`src/rtl/stdp_pulse_ctrl_if.sv`:
```
// Bundle between the STDP learning controller and its environment: window
// and spike inputs, the weight register's thermometer value, and the
// inc/dec pulses plus the decision code coming back.
interface stdp_pulse_ctrl_if #(
  parameter int INPUT_SIZE = 8
);
  logic                  gamma;
  logic                  learn_en;
  logic                  in_spike;
  logic                  out_spike;
  logic [INPUT_SIZE-1:0] weight;
  logic                  inc;
  logic                  dec;
  logic [2:0]            last_case;

  // Environment side: drives windows, spikes and weight, observes pulses.
  modport master (
    output gamma, learn_en, in_spike, out_spike, weight,
    input  inc, dec, last_case
  );

  // Controller side.
  modport slave (
    input  gamma, learn_en, in_spike, out_spike, weight,
    output inc, dec, last_case
  );
endinterface

```
`src/rtl/stdp_pulse_ctrl.sv`:
```
// STDP-style learning controller. Each gamma-delimited window records the
// first pre- and postsynaptic spike times. At the next gamma the closing
// window is classified and at most one saturating inc/dec pulse is issued
// to the thermometer weight register, one cycle after gamma.
module stdp_pulse_ctrl #(
  parameter int INPUT_SIZE = 8,
  parameter int TIME_BITS  = 4
) (
  input logic              clk,
  input logic              rst,
  stdp_pulse_ctrl_if.slave bus
);

  typedef enum logic {
    S_WAIT   = 1'b0,
    S_ACTIVE = 1'b1
  } state_t;

  typedef enum logic [2:0] {
    C_NONE    = 3'd0,
    C_CAPTURE = 3'd1,
    C_DEPRESS = 3'd2,
    C_SEARCH  = 3'd3,
    C_BACKOFF = 3'd4
  } case_t;

  state_t               r_state;
  logic [TIME_BITS-1:0] r_cnt;
  logic                 r_in_seen;
  logic                 r_out_seen;
  logic [TIME_BITS-1:0] r_t_in;
  logic [TIME_BITS-1:0] r_t_out;
  logic                 r_inc;
  logic                 r_dec;
  case_t                r_last_case;

  case_t w_case;
  logic  w_req_inc;
  logic  w_req_dec;
  logic  w_fire_inc;
  logic  w_fire_dec;

  // Classify the window that is closing, from its captured flags and times.
  always_comb begin
    w_case = C_NONE;
    if (r_in_seen && r_out_seen) begin
      if (r_t_in <= r_t_out) w_case = C_CAPTURE;
      else                   w_case = C_DEPRESS;
    end else if (r_in_seen) begin
      w_case = C_SEARCH;
    end else if (r_out_seen) begin
      w_case = C_BACKOFF;
    end
  end

  assign w_req_inc  = (w_case == C_CAPTURE) || (w_case == C_SEARCH);
  assign w_req_dec  = (w_case == C_DEPRESS) || (w_case == C_BACKOFF);
  // Full register blocks inc, empty register blocks dec.
  assign w_fire_inc = bus.learn_en && w_req_inc && !bus.weight[INPUT_SIZE-1];
  assign w_fire_dec = bus.learn_en && w_req_dec &&  bus.weight[0];

  // Window FSM, spike capture, and registered single-cycle pulses.
  always_ff @(posedge clk) begin
    if (!rst) begin
      r_state     <= S_WAIT;
      r_cnt       <= '0;
      r_in_seen   <= 1'b0;
      r_out_seen  <= 1'b0;
      r_t_in      <= '0;
      r_t_out     <= '0;
      r_inc       <= 1'b0;
      r_dec       <= 1'b0;
      r_last_case <= C_NONE;
    end else begin
      r_inc <= 1'b0;
      r_dec <= 1'b0;
      if (bus.gamma) begin
        // Only an ACTIVE window has anything to evaluate; the first gamma
        // out of WAIT just opens a window.
        if (r_state == S_ACTIVE) begin
          r_last_case <= w_case;
          r_inc       <= w_fire_inc;
          r_dec       <= w_fire_dec;
        end
        r_state    <= S_ACTIVE;
        // The counter holds the time of the cycle it is read in; gamma is
        // time 0, so the first cycle after it reads 1.
        r_cnt      <= TIME_BITS'(1);
        r_in_seen  <= bus.in_spike;
        r_out_seen <= bus.out_spike;
        r_t_in     <= '0;
        r_t_out    <= '0;
      end else if (r_state == S_ACTIVE) begin
        if (r_cnt != '1) r_cnt <= r_cnt + TIME_BITS'(1);
        if (bus.in_spike && !r_in_seen) begin
          r_in_seen <= 1'b1;
          r_t_in    <= r_cnt;
        end
        if (bus.out_spike && !r_out_seen) begin
          r_out_seen <= 1'b1;
          r_t_out    <= r_cnt;
        end
      end
    end
  end

  assign bus.inc       = r_inc;
  assign bus.dec       = r_dec;
  assign bus.last_case = r_last_case;

endmodule

```
`src/flat_wrapper.sv`:
```
// flat-port wrapper written by rule: the top's interface ports become plain ports
module stdp_pulse_ctrl_flat 
#(
  parameter int INPUT_SIZE = 8,
  parameter int TIME_BITS  = 4
)
  (clk, rst, bus_gamma, bus_learn_en, bus_in_spike, bus_out_spike, bus_weight, bus_inc, bus_dec, bus_last_case);
  stdp_pulse_ctrl_if #(.INPUT_SIZE(INPUT_SIZE)) bus_i ();
  input logic clk;
  input logic rst;
  input wire logic [$bits(bus_i.gamma)-1:0] bus_gamma;
  input wire logic [$bits(bus_i.learn_en)-1:0] bus_learn_en;
  input wire logic [$bits(bus_i.in_spike)-1:0] bus_in_spike;
  input wire logic [$bits(bus_i.out_spike)-1:0] bus_out_spike;
  input wire logic [$bits(bus_i.weight)-1:0] bus_weight;
  output wire logic [$bits(bus_i.inc)-1:0] bus_inc;
  output wire logic [$bits(bus_i.dec)-1:0] bus_dec;
  output wire logic [$bits(bus_i.last_case)-1:0] bus_last_case;
  assign bus_i.gamma = bus_gamma;
  assign bus_i.learn_en = bus_learn_en;
  assign bus_i.in_spike = bus_in_spike;
  assign bus_i.out_spike = bus_out_spike;
  assign bus_i.weight = bus_weight;
  assign bus_inc = bus_i.inc;
  assign bus_dec = bus_i.dec;
  assign bus_last_case = bus_i.last_case;
  stdp_pulse_ctrl #(.INPUT_SIZE(INPUT_SIZE), .TIME_BITS(TIME_BITS)) u_core (.clk(clk), .rst(rst), .bus(bus_i));
endmodule
```
`config.mk`:
```
export PLATFORM = ihp-sg13g2
export DESIGN_NAME = stdp_pulse_ctrl_flat
export DESIGN_NICKNAME = d
export VERILOG_FILES = /design/src/rtl/stdp_pulse_ctrl_if.sv /design/src/rtl/stdp_pulse_ctrl.sv /design/src/flat_wrapper.sv
export SDC_FILE = /design/constraint.sdc
export NUM_CORES = 1
export LEC_CHECK = 0
export CAP_MARGIN = 30
export CORE_ASPECT_RATIO = 1.4
export CORE_MARGIN = 20
export CORE_UTILIZATION = 25
export DETAILED_ROUTE_END_ITERATION = 7
export DONT_BUFFER_PORTS = 1
export GPL_TIMING_DRIVEN = 0
export PLACE_DENSITY = 0.38
export SYNTH_ARGS = -nofsm -noshare
export SYNTH_HDL_FRONTEND = slang
export SYNTH_SLANG_ARGS = --single-unit
```
`constraint.sdc`:
```
create_clock -name clk -period 0.8 [get_ports clk]
set_input_delay 0.16 -clock clk [delete_from_list [all_inputs] [get_ports clk]]
set_output_delay 0.16 -clock clk [all_outputs]
set_load 0.005 [all_outputs]
```
Word-level counts from Yosys, hierarchy flattened:

Cells that the tools add are included.

* muxes and demuxes: 13
* $add $sub $neg: 1
* equality and inequality tests: 5
* bitwise operators: 1
* $lt $le $gt $ge: 1
* reductions and logical operators: 25

Operator list (count)
* 2-bit AND reduction: 7
* 1-bit two-way mux: 9
* 3-bit two-way mux: 3
* 2-bit nonzero test: 4
* 1-bit logical AND: 7
* 3-bit by 2-bit == test with 1-bit output, second input constant: 2
* 4-bit by 1-bit adder with 4-bit output, second input constant: 1
* 4-bit less-or-equal comparator: 1
* 4-bit inequality test, second input constant: 1
* 3-bit by 1-bit == test with 1-bit output, second input constant: 1
* 3-bit == test, second input constant: 1
* 1-bit zero test: 3
* 3-bit AND reduction: 1
* 1-bit logical OR: 2
* 2-bit two-way mux: 1
* 2-bit OR reduction: 1
* 1-bit inverter: 1

* output and inout bits: 5
* register bits: 20
* bits of input ports: 14
* word-level logic and storage cells: 56

Logic depth before layout (Yosys ltp):

Gate-level depths: netlist (run 1).

* depth in word-level cells: 7
* mapped depth: 6
* depth with buffers taken out: 5

Worst setup path before layout (run 1):

No wires, ideal clock.

* path kind: reg2reg
* start point: register u_core.r_in_seen
* end point: register u_core.r_t_in[1]
* clock period less this slack: 737 ps
* path buffers: 1
* required time: 683 ps
* library setup time: 117 ps
* slack: 63 ps
* arrival time: 620 ps
* cell stages (with the launch flop): 6
* cell sequence: dfrbpq_1 > inv_2 > nand3_1 > buf_4 > mux2_2 > and2_1

* word-level cells in the longest chain between the ends: 3

Ends and longest elaborated chain
* start: declaration: RTL line stdp_pulse_ctrl.sv:29 `logic r_in_seen;`
* start signal: assignment: RTL line stdp_pulse_ctrl.sv:89 `r_in_seen <= bus.in_spike;`
* 1-bit zero test: RTL line stdp_pulse_ctrl.sv:95 `if (bus.in_spike && !r_in_seen) begin`
* 1-bit logical AND: RTL line stdp_pulse_ctrl.sv:95
* 2-bit AND reduction (no source line)
* end signal: assignment: RTL line stdp_pulse_ctrl.sv:97 `r_t_in <= r_cnt;`
* end: declaration: RTL line stdp_pulse_ctrl.sv:31 `logic [TIME_BITS-1:0] r_t_in;`

No other way between the ends.
A chain may end at the register's enable or synchronous reset.

Final worst setup path (run 1):

* start point: register u_core.r_t_in[1]
* end point: register u_core.r_last_case[0] (netlist: u_core.bus.last_case[0])

* word-level cells in the longest chain between the ends: 3

Ends and longest elaborated chain
* 4-bit less-or-equal comparator: RTL line stdp_pulse_ctrl.sv:47 `if (r_t_in <= r_t_out) w_case = C_CAPTURE;`
* 2-bit two-way mux: RTL line stdp_pulse_ctrl.sv:47
* 3-bit two-way mux: RTL line stdp_pulse_ctrl.sv:46 `if (r_in_seen && r_out_seen) begin`
* end signal: assignment: RTL line stdp_pulse_ctrl.sv:81 `r_last_case <= w_case;`
* end: declaration: RTL line stdp_pulse_ctrl.sv:35 `case_t r_last_case;`

No other way between the ends.

==> results of run 1 <==
logic make-up after synthesis:
family | count (synthesis) | share of synthesized area (%)
and+or+nand+nor | 43 | 21.5
muxes | 4 | 4.28
AOI/OAI and AO/OA | 23 | 12.4
DFF | 20 | 56.4
other | 1 | 0.418
buffers and inverters | 12 | 4.91
cells in the final DEF, fill, tap and decap left out, types with 3 or more instances in the layout:
master and count:
inv_1 7, buf_1 8, and2_1 11, nor2_1 5
buf_4 6, nand2b_1 4, nor2b_1 3, a21oi_2 3
o21ai_1 13, dfrbpq_1 16, nand2_1 6, tiehi 20
a21oi_1 4, nand3_1 4, mux2_1 3, nor3_1 3
buf_2 3, dfrbpq_2 4
synthesized netlist by cell type, drive strengths merged:
cell type,instances
a21o,1
a21oi,7
a22oi,2
and2,12
buf,3
dfrbpq,20
inv,9
mux2,4
nand2,7
nand2b,4
nand3,4
nand4,2
nor2,5
nor2b,4
nor3,3
nor4,1
o21ai,13
or2,1
tiehi,1
report_power, final:
part           total (uW)  internal (uW)  switching (uW)
registers            1390           1380            13.6
logic                82.6           33.4            49.2
clock network         449            230             219
registers in the layout, summed over array words and instances, names as in the netlist:
signal	flops
u_core.bus.last_case	3
u_core.r_out_seen	1
u_core.r_t_out	4
u_core.r_state	1
u_core.r_in_seen	1
u_core.r_t_in	4
u_core.bus.dec	1
u_core.r_cnt	4
u_core.bus.inc	1
path summary, 6_finish.rpt:
path,slack (ps),endpoint,cells after the start
worst max-delay path,-50,u_core.bus.last_case[0],5
worst min-delay path,30,u_core.r_cnt[2],1
worst max register to register,-50,u_core.bus.last_case[0],5
worst min register to register,320,u_core.r_cnt[2],2
what timing repair did:
item,in CTS,in global routing
pin swaps,3,2
gates resized for setup,8,2
cloned,0,0
endpoints found under the hold margin,0,0
endpoints found under the setup margin,10,9
setup buffers,4,4
per-layer routing:
layer / GRT usage (%) / vias up / wire length, um
Metal5: 0 / - / 0
Metal4: 0 / 0 / 15
Metal3: 4.39 / 4 / 1180
Metal2: 7.71 / 299 / 1710
Metal1: - / 406 / -
critical path, cell delays in order, from the launching register on:
cell,delay [ps]
dfrbpq_2,190
nor2b_1,70
o21ai_1,130
a21oi_2,90
a21o_1,140
o21ai_1,90
layout make-up:
type	count	area [um2]	area share, %
plain buffers	3	32.7	1.60
multi-input cells	70	689	33.7
repair buffers	9	67.1	3.28
flip-flops and latches	20	987	48.2
clock buffers	5	72.6	3.55
inverters	9	52.6	2.57
tie cells	20	145	7.09
through the flow:
stage | std cells | hold WS, ps | setup slack, ps
3_3_place_gp | 122 | 229 | -90.7
3_5_place_dp | 123 | 233 | -104
6_report | 136 | 32.5 | -45.1
4_1_cts | 132 | 27.3 | -75.5
2_1_floorplan | 122 | 221 | 63.3
5_1_grt | 136 | 23.0 | -131
==> results.sh, run 1 <==
export IMPL_syn2layout_area_growth_pct=17.9
export IMPL_initial_core_util_pct=26.2
export IMPL_antenna_found_initial=0
export IMPL_ys_types=22
export IMPL_end_kind="register"
export IMPL_min_period_ps=845
export IMPL_grtUsageTotal_pct=2.92
export IMPL_drc=0
export IMPL_syn_area_per_cell_um2=16.9
export IMPL_ys_warn_count=1
export IMPL_num_vias=709
export IMPL_final_area_um2=2050
export IMPL_tightest_slew_ps=191
export IMPL_detail_route_iter0_violations=34
export IMPL_placed_area_um2=1880
export IMPL_well_tap_count=0
export IMPL_hp_class="input port to register"
export IMPL_rsz0062_at_grt="yes"
export IMPL_core_area_um2=6620
export IMPL_status="complete, but fails checks"
export IMPL_hold_path_startpoint="bus_gamma"
export IMPL_die_y_um=139
export IMPL_viasPerCell=5.21
export IMPL_clkLatencyLatePin_ps=190
export IMPL_arrival_ps=900
export IMPL_fillers=469
export IMPL_dp_hpwl_um=2290
export IMPL_synth_top_area_share_pct=56.4
export IMPL_nNetsFinal=152
export IMPL_n_antenna_cell=0
export IMPL_cts_tree="built"
export IMPL_netlist_area_um2=1740
export IMPL_syn_inst=103
export IMPL_period_share_pct=106
export IMPL_clk_pin_slew_ps=40
export IMPL_cp_startpoint="u_core.r_t_in[1]"
export IMPL_drv_cap=0
export IMPL_path_class="register to register"
export IMPL_first_global_vias=783
export IMPL_r2r_start="u_core.r_t_in[1]"
export IMPL_ios=19
export IMPL_path_max_fanout=3
export IMPL_p_leak_uw=0.288
export IMPL_htree_num_levels=2
export IMPL_layout_drive_gt1_share_pct=16.2
export IMPL_yosysTopAreaCell="dfrbpq_1"
export IMPL_fin_skew_ps=1.33
export IMPL_ir_worst_vdd_mv=4.89
export IMPL_root_buffer="buf_4"
export IMPL_max_freq_mhz=1180
export IMPL_num_rows=25
export IMPL_io_buffers=0
export IMPL_cts_buffers=5
export IMPL_routed_wirelength_um=2900
export IMPL_p_per_area_nw_per_um2=940
export IMPL_slew_viol_final=0
export IMPL_violations="negative setup slack"
export IMPL_max_slew_margin_pct=92.4
export IMPL_grt_max_degree=9
export IMPL_postLayoutCoreUtil_pct=30.9
export IMPL_fin_setup_tns_ps=-124
export IMPL_ys_seq_elements=20
export IMPL_die_w_um=110
export IMPL_finalHoldViolCount=0
export IMPL_dr_pass1_iters=4
export IMPL_layout_setup_ws_ps=-45.1
export IMPL_die_area_um2=15300
export IMPL_synth_area_leaders="dfrbpq_1 (56%), o21ai_1 (6.8%), and2_1 (6.3%)"
export IMPL_report_power_total_uw=1920
export IMPL_final_antenna_net_count=0
export IMPL_wl_per_cell_um=21.3
export IMPL_crit_required_ps=850
export IMPL_critPathLaunchType="register"
export IMPL_setup_viol=4
export IMPL_cts_hold_buf=0
export IMPL_gp_congestion=0.487
export IMPL_cts_path_max_buffers=2
export IMPL_clock_sinks=20
export IMPL_seq_area_frac_synth_pct=56.4
export IMPL_grt_ovfl_total=0
export IMPL_drv_fanout=0
export IMPL_grt_pass1_wl_um=4690
No activity file was read; power rests on OpenSTA's default activity.
==> inputs of run 2 (changes only) <==
--- a/config.mk
+++ b/config.mk
@@ -5,6 +5,7 @@
 export SDC_FILE = /design/constraint.sdc
 export NUM_CORES = 1
 export LEC_CHECK = 0
+export ABC_AREA = 1
 export CAP_MARGIN = 30
 export CORE_ASPECT_RATIO = 1.4
 export CORE_MARGIN = 20
==> results.sh, run 2 <==
export IMPL_synth_comb_area_leader="compound AO/OA/AOI/OAI gates"
export IMPL_synthSimpleGateAreaFrac_pct=15.2
export IMPL_well_tap_count=0
export IMPL_cp_top_family="flip-flops"
export IMPL_status="completed"
export IMPL_hold_ws_ps=25.5
export IMPL_cts_tree="built"
export IMPL_reg_largest_list="u_core.r_cnt x4, u_core.r_t_in x4, u_core.r_t_out x4"
export IMPL_netlist_area_um2=1710
export IMPL_detail_route_iter0_violations=25
export IMPL_yosysTopAreaCell="dfrbpq_1"
export IMPL_p_comb_share_pct=6.2
export IMPL_synth_compound_area_share_pct=19.1
export IMPL_synth_top_area_share_pct=57.3
export IMPL_stdcell_count=140
export IMPL_antenna_found_initial=0
export IMPL_die_area_um2=15200
export IMPL_ir_worst_vdd_mv=11.0
export IMPL_highest_layer="Metal4"
export IMPL_drv_cap=0
export IMPL_min_period_ps=757
export IMPL_num_vias=728
export IMPL_path_cells="nand2_2 -> nor2_2 -> a21oi_2 -> xnor2_1 -> a21oi_1"
export IMPL_clkLatencyLatePin_ps=190
export IMPL_crit_required_ps=860
export IMPL_setup_viol=0
export IMPL_max_freq_mhz=1320
export IMPL_arrival_ps=820
export IMPL_p_per_area_nw_per_um2=955
export IMPL_drv_fanout=0
export IMPL_cp_slowest_cell="dfrbpq_2"
export IMPL_n_antenna_cell=0
export IMPL_reg2reg_depth=5
export IMPL_cts_buffers=5
export IMPL_io_buffers=0
export IMPL_wl_metal2_um=1740
export IMPL_synth_common_cells="dfrbpq_1 (20), a21oi_1 (15), o21ai_1 (15)"
export IMPL_final_area_um2=2090
export IMPL_cp_num_buf_inv=0
export IMPL_grtUsageTotal_pct=2.74
export IMPL_cts_hold_buf=0
export IMPL_routed_wirelength_um=2850
export IMPL_ys_seq_elements=20
export IMPL_final_antenna_net_count=0
export IMPL_finalHoldViolCount=0
export IMPL_max_slew_margin_pct=92.6
export IMPL_grt_max_degree=9
export IMPL_synth_top_flop_cell="dfrbpq_1"
export IMPL_r2r_start="u_core.r_cnt[0]"
export IMPL_layout_setup_ws_ps=42.9
export IMPL_critPathLaunchType="register"
export IMPL_fin_skew_ps=2.76
export IMPL_period_share_pct=94.6
export IMPL_netSwitchingPower_uw=322
export IMPL_p_leak_uw=0.284
export IMPL_cts_path_max_buffers=2
export IMPL_placedCellCount=123
export IMPL_hp_class="input port to register"
export IMPL_fin_setup_tns_ps=0
export IMPL_wl_metal4_um=44
export IMPL_cp_num_cells=5
export IMPL_num_rows=25
export IMPL_post_place_ws_ps=-52.8
export IMPL_swShare_pct=16.1
export IMPL_root_buffer="buf_4"
export IMPL_ios=19
export IMPL_tightest_slew_ps=185
export IMPL_layout_drive_gt1_share_pct=32.9
export IMPL_slew_viol_final=0
export IMPL_p_clk_share_pct=22.8
export IMPL_crit_path_max_incr_delay_ps=210
export IMPL_worst_r2r_endpoint="u_core.r_cnt[0]"
export IMPL_grt_pass1_wl_um=4340
export IMPL_syn2layout_area_growth_pct=22.4
export IMPL_end_kind="register"
export IMPL_yosysMostFrequentCell="dfrbpq_1"
export IMPL_path_max_fanout=4
export IMPL_seq_area_frac_synth_pct=57.3
export IMPL_metal3WireLength_um=1070
export IMPL_grt_ovfl_total=0
export IMPL_final_common_cell="tiehi"
export IMPL_die_w_um=110
export IMPL_initial_core_util_pct=26.0
export IMPL_syn_area_per_cell_um2=16.6
export IMPL_dp_hpwl_um=2200
export IMPL_crit_end="u_core.r_cnt[0]"
export IMPL_drc=0
export IMPL_clk_pin_slew_ps=40
export IMPL_die_y_um=138
export IMPL_nNetsFinal=156
export IMPL_first_global_vias=729
export IMPL_placed_area_um2=1860
export IMPL_clock_sinks=20
export IMPL_ys_warn_count=1
export IMPL_seq_power_share_pct=71.0
export IMPL_wl_per_cell_um=20.4
export IMPL_rrSetupSlack_ps=40
export IMPL_synthXorXnorAreaFrac_pct=0.848
export IMPL_gp_congestion=0.481
export IMPL_htree_num_levels=2
export IMPL_viasPerCell=5.20
export IMPL_synthMuxAreaShare_pct=0
export IMPL_rsz0062_at_grt="yes"
export IMPL_cp_startpoint="u_core.r_cnt[0]"
export IMPL_synth_area_leaders="dfrbpq_1 (57%), a21oi_1 (8.0%), o21ai_1 (8.0%)"
export IMPL_ys_types=20
export IMPL_final_cell_mix="tiehi (20), o21ai_1 (15), a21oi_1 (13)"
export IMPL_syn_inst=103
export IMPL_path_class="register to register"
export IMPL_dr_pass1_iters=4
export IMPL_core_area_um2=6580
export IMPL_power_internal_uw=1680
-- run 2: how the worst min path moves through the flow --
stage	depth (start not counted)	end	start	slack, ps
after CTS	1	u_core.bus.inc	bus_weight[7]	20
after global placement	1	u_core.bus.inc	bus_weight[7]	220
after detailed placement	1	u_core.bus.inc	bus_weight[7]	220
after global routing	1	u_core.bus.inc	bus_weight[7]	8
after floorplan	1	u_core.bus.inc	bus_weight[7]	220
final	1	u_core.bus.inc	bus_weight[7]	30
-- run 2: metal layers --
metal / GRT usage [%] / vias to the layer above
Metal3: 4.15 / 8
Metal1: - / 411
Metal5: 0 / -
Metal2: 7.19 / 309
Metal4: 0 / 0
-- run 2: worst reg2reg max path, stage by stage (launching register included) --
cell	delay (ps)
dfrbpq_2	210
nand2_2	80
nor2_2	80
a21oi_2	90
xnor2_1	100
a21oi_1	80
-- run 2: power groups by stage --
stage	sequential (uW)	clock (uW)	combinational (uW)
2_1_floorplan	1430	0	76.1
3_3_place_gp	1430	0	94.0
3_5_place_dp	1430	0	95.9
4_1_cts	1420	476	99.0
5_1_grt	1420	514	142
6_report	1420	455	124
-- run 2: cell type report --
type                            count  area, um2
Sequential cell                    20        998
Clock buffer                        5       72.6
Inverter                           17        122
Buffer                              1       14.5
Multi-Input combinational cell     64        640
Timing Repair Buffer               13        102
Tie cell                           20        145
Fill cell                         459       4480
-- run 2: metrics by stage --
| stage | power, uW | utilization [%] |
|---|---|---|
| finish | 2000 | 31.8 |
| floorplan | 1500 | - |
| global route | 2080 | 31.8 |
| CTS | 1990 | 29.6 |
| detailed placement | 1530 | 28.2 |
| global placement | 1530 | 28.1 |
-- run 2: kinds of logic (layout without fill, tap and decap cells) --
kind of cell | Yosys count | after routing
buffers and inverters | 18 | 36
flip-flops | 20 | 20
AO/OA/AOI/OAI | 34 | 34
other | 1 | 20
XOR/XNOR | 1 | 1
AND/OR/NAND/NOR | 29 | 29
-- run 2: what timing repair did --
action / 4_1_cts / 5_1_grt
cloned: 0 / 0
setup buffers: 1 / 11
pin swaps: 1 / 6
setup endpoints to repair: 7 / 10
resized for setup: 3 / 21
==> inputs of run 3 (changes only) <==
--- a/config.mk
+++ b/config.mk
@@ -6,14 +6,14 @@
 export NUM_CORES = 1
 export LEC_CHECK = 0
 export ABC_AREA = 1
+export BUFFER_PORTS_ARGS = -buffer_cell sg13g2_buf_1
 export CAP_MARGIN = 30
 export CORE_ASPECT_RATIO = 1.4
 export CORE_MARGIN = 20
 export CORE_UTILIZATION = 25
 export DETAILED_ROUTE_END_ITERATION = 7
-export DONT_BUFFER_PORTS = 1
 export GPL_TIMING_DRIVEN = 0
-export PLACE_DENSITY = 0.38
+export PLACE_DENSITY = 0.42
 export SYNTH_ARGS = -nofsm -noshare
 export SYNTH_HDL_FRONTEND = slang
 export SYNTH_SLANG_ARGS = --single-unit
==> results.sh, run 3 (synthesized netlist as in run 2, its figures left out) <==
export IMPL_multi_input_area_um2=635
export IMPL_grt_ovfl_total=0
export IMPL_grt_max_degree=9
export IMPL_cts_path_max_buffers=2
export IMPL_hp_class="input port to register"
export IMPL_ir_worst_vdd_mv=6.12
export IMPL_detail_route_iter0_violations=51
export IMPL_layout_drive_gt1_share_pct=29.3
export IMPL_rsz0062_at_grt="yes"
export IMPL_first_global_vias=746
export IMPL_finalHoldViolCount=0
export IMPL_viasPerCell=5.03
export IMPL_arrival_ps=820
export IMPL_placedCellCount=135
export IMPL_setup_viol=0
export IMPL_path_cells="inv_2 -> nor2_2 -> nor2_2 -> nand2_2 -> nand2_2 -> nand3_1 -> nand2_2 -> nor3_2"
export IMPL_dr_pass1_iters=4
export IMPL_max_freq_mhz=1330
export IMPL_io_buffers=12
export IMPL_fin_skew_ps=1.65
export IMPL_period_share_pct=94.2
export IMPL_p_leak_uw=0.277
export IMPL_stdcell_count=147
export IMPL_final_common_cell="tiehi"
export IMPL_min_period_ps=754
export IMPL_die_area_um2=15200
export IMPL_cts_tree="built"
export IMPL_seq_area_um2=994
export IMPL_grtUsageTotal_pct=2.67
export IMPL_routed_wirelength_um=2860
export IMPL_reg_largest_list="u_core.r_cnt x4, u_core.r_t_in x4, u_core.r_t_out x4"
export IMPL_crit_required_ps=860
export IMPL_path_common_cell="nand2_2"
export IMPL_wl_per_cell_um=19.4
export IMPL_clk_pin_slew_ps=40
export IMPL_die_y_um=138
export IMPL_antenna_found_initial=0
export IMPL_gp_congestion=0.480
export IMPL_num_vias=739
export IMPL_drv_fanout=0
export IMPL_core_area_um2=6580
export IMPL_grt_pass1_wl_um=4300
export IMPL_status="completed"
export IMPL_num_rows=25
export IMPL_dp_hpwl_um=2190
export IMPL_final_cell_mix="tiehi (20), buf_1 (18), o21ai_1 (15)"
export IMPL_nNetsFinal=163
export IMPL_placed_area_um2=1940
export IMPL_die_w_um=110
export IMPL_tightest_slew_ps=119
export IMPL_drv_cap=0
export IMPL_ios=19
export IMPL_root_buffer="buf_4"
export IMPL_final_area_um2=2140
export IMPL_end_kind="register"
export IMPL_final_antenna_net_count=0
export IMPL_crit_path_max_incr_delay_ps=180
export IMPL_path_max_fanout=3
export IMPL_p_per_area_nw_per_um2=935
export IMPL_syn2layout_area_growth_pct=24.8
export IMPL_max_slew_margin_pct=95.3
export IMPL_well_tap_count=0
export IMPL_fillers=473
export IMPL_critPathLaunchType="register"
export IMPL_n_antenna_cell=0
export IMPL_cp_slowest_cell="dfrbpq_1"
export IMPL_cts_buffers=5
export IMPL_cp_top_family="simple AND/OR/NAND/NOR gates"
export IMPL_slew_viol_final=0
export IMPL_drc=0
export IMPL_cp_num_buf_inv=1
export IMPL_clock_sinks=20
export IMPL_clkLatencyLatePin_ps=180
export IMPL_path_class="register to register"
export IMPL_htree_num_levels=2
export IMPL_initial_core_util_pct=26.0
-- run 3: cell types whose count changed in the layout (fill, tap and decap cells not counted), sizes merged --
cell / change
buf: +7
-- run 3: final cells by class --
cell class	count	share of cell area, %
Tie cell	20	6.80
Inverter	17	5.61
Timing Repair Buffer	20	7.22
Sequential cell	20	46.6
Multi-Input combinational cell	64	29.7
Clock buffer	5	3.40
Buffer	1	0.680
-- run 3: worst paths after layout --
check,start,to,slack (ps),depth (start not counted)
worst max-delay path,u_core.r_t_out[1],u_core.bus.inc,50,8
worst min-delay path,bus_weight[7],u_core.bus.inc,100,2
worst max register to register,u_core.r_t_out[1],u_core.bus.inc,50,8
worst min register to register,u_core.r_t_out[2],u_core.r_t_out[2],300,2
-- run 3: metal layers --
metal | wire, um | part of all wire (%) | GRT usage (%) | up-vias
Metal3 | 1030 | 36 | 3.90 | 14
Metal1 | - | - | - | 423
Metal5 | 0 | 0 | 0 | -
Metal2 | 1770 | 62 | 7.22 | 302
Metal4 | 59 | 2.1 | 0 | 0
-- run 3: repair_timing --
action / CTS / global route
endpoints found under the setup margin: 8 / 14
setup buffers: 1 / 6
gates resized for setup: 3 / 18
hold buffers: 0 / 0
pin swaps: 1 / 4
-- run 3: where the power goes --
part,internal [uW],switching (uW)
sequential,1400,18.5
clock,230,216
combinational,49.9,83.5
total,1680,318
-- run 3: through the flow --
stage | TNS, ps | hold slack [ps] | utilization, % | worst slack, ps | power, uW
3_5_place_dp | -1460 | 285 | 29.5 | -166 | 1540
3_3_place_gp | -648 | 277 | 29.4 | -111 | 1540
6_report | 0 | 100 | 32.5 | 46.1 | 2000
4_1_cts | 0 | 91.8 | 31.0 | 3.94 | 2000
2_1_floorplan | 0 | 216 | - | 77.2 | 1500
5_1_grt | -27.0 | 90.6 | 32.5 | -20.6 | 2080
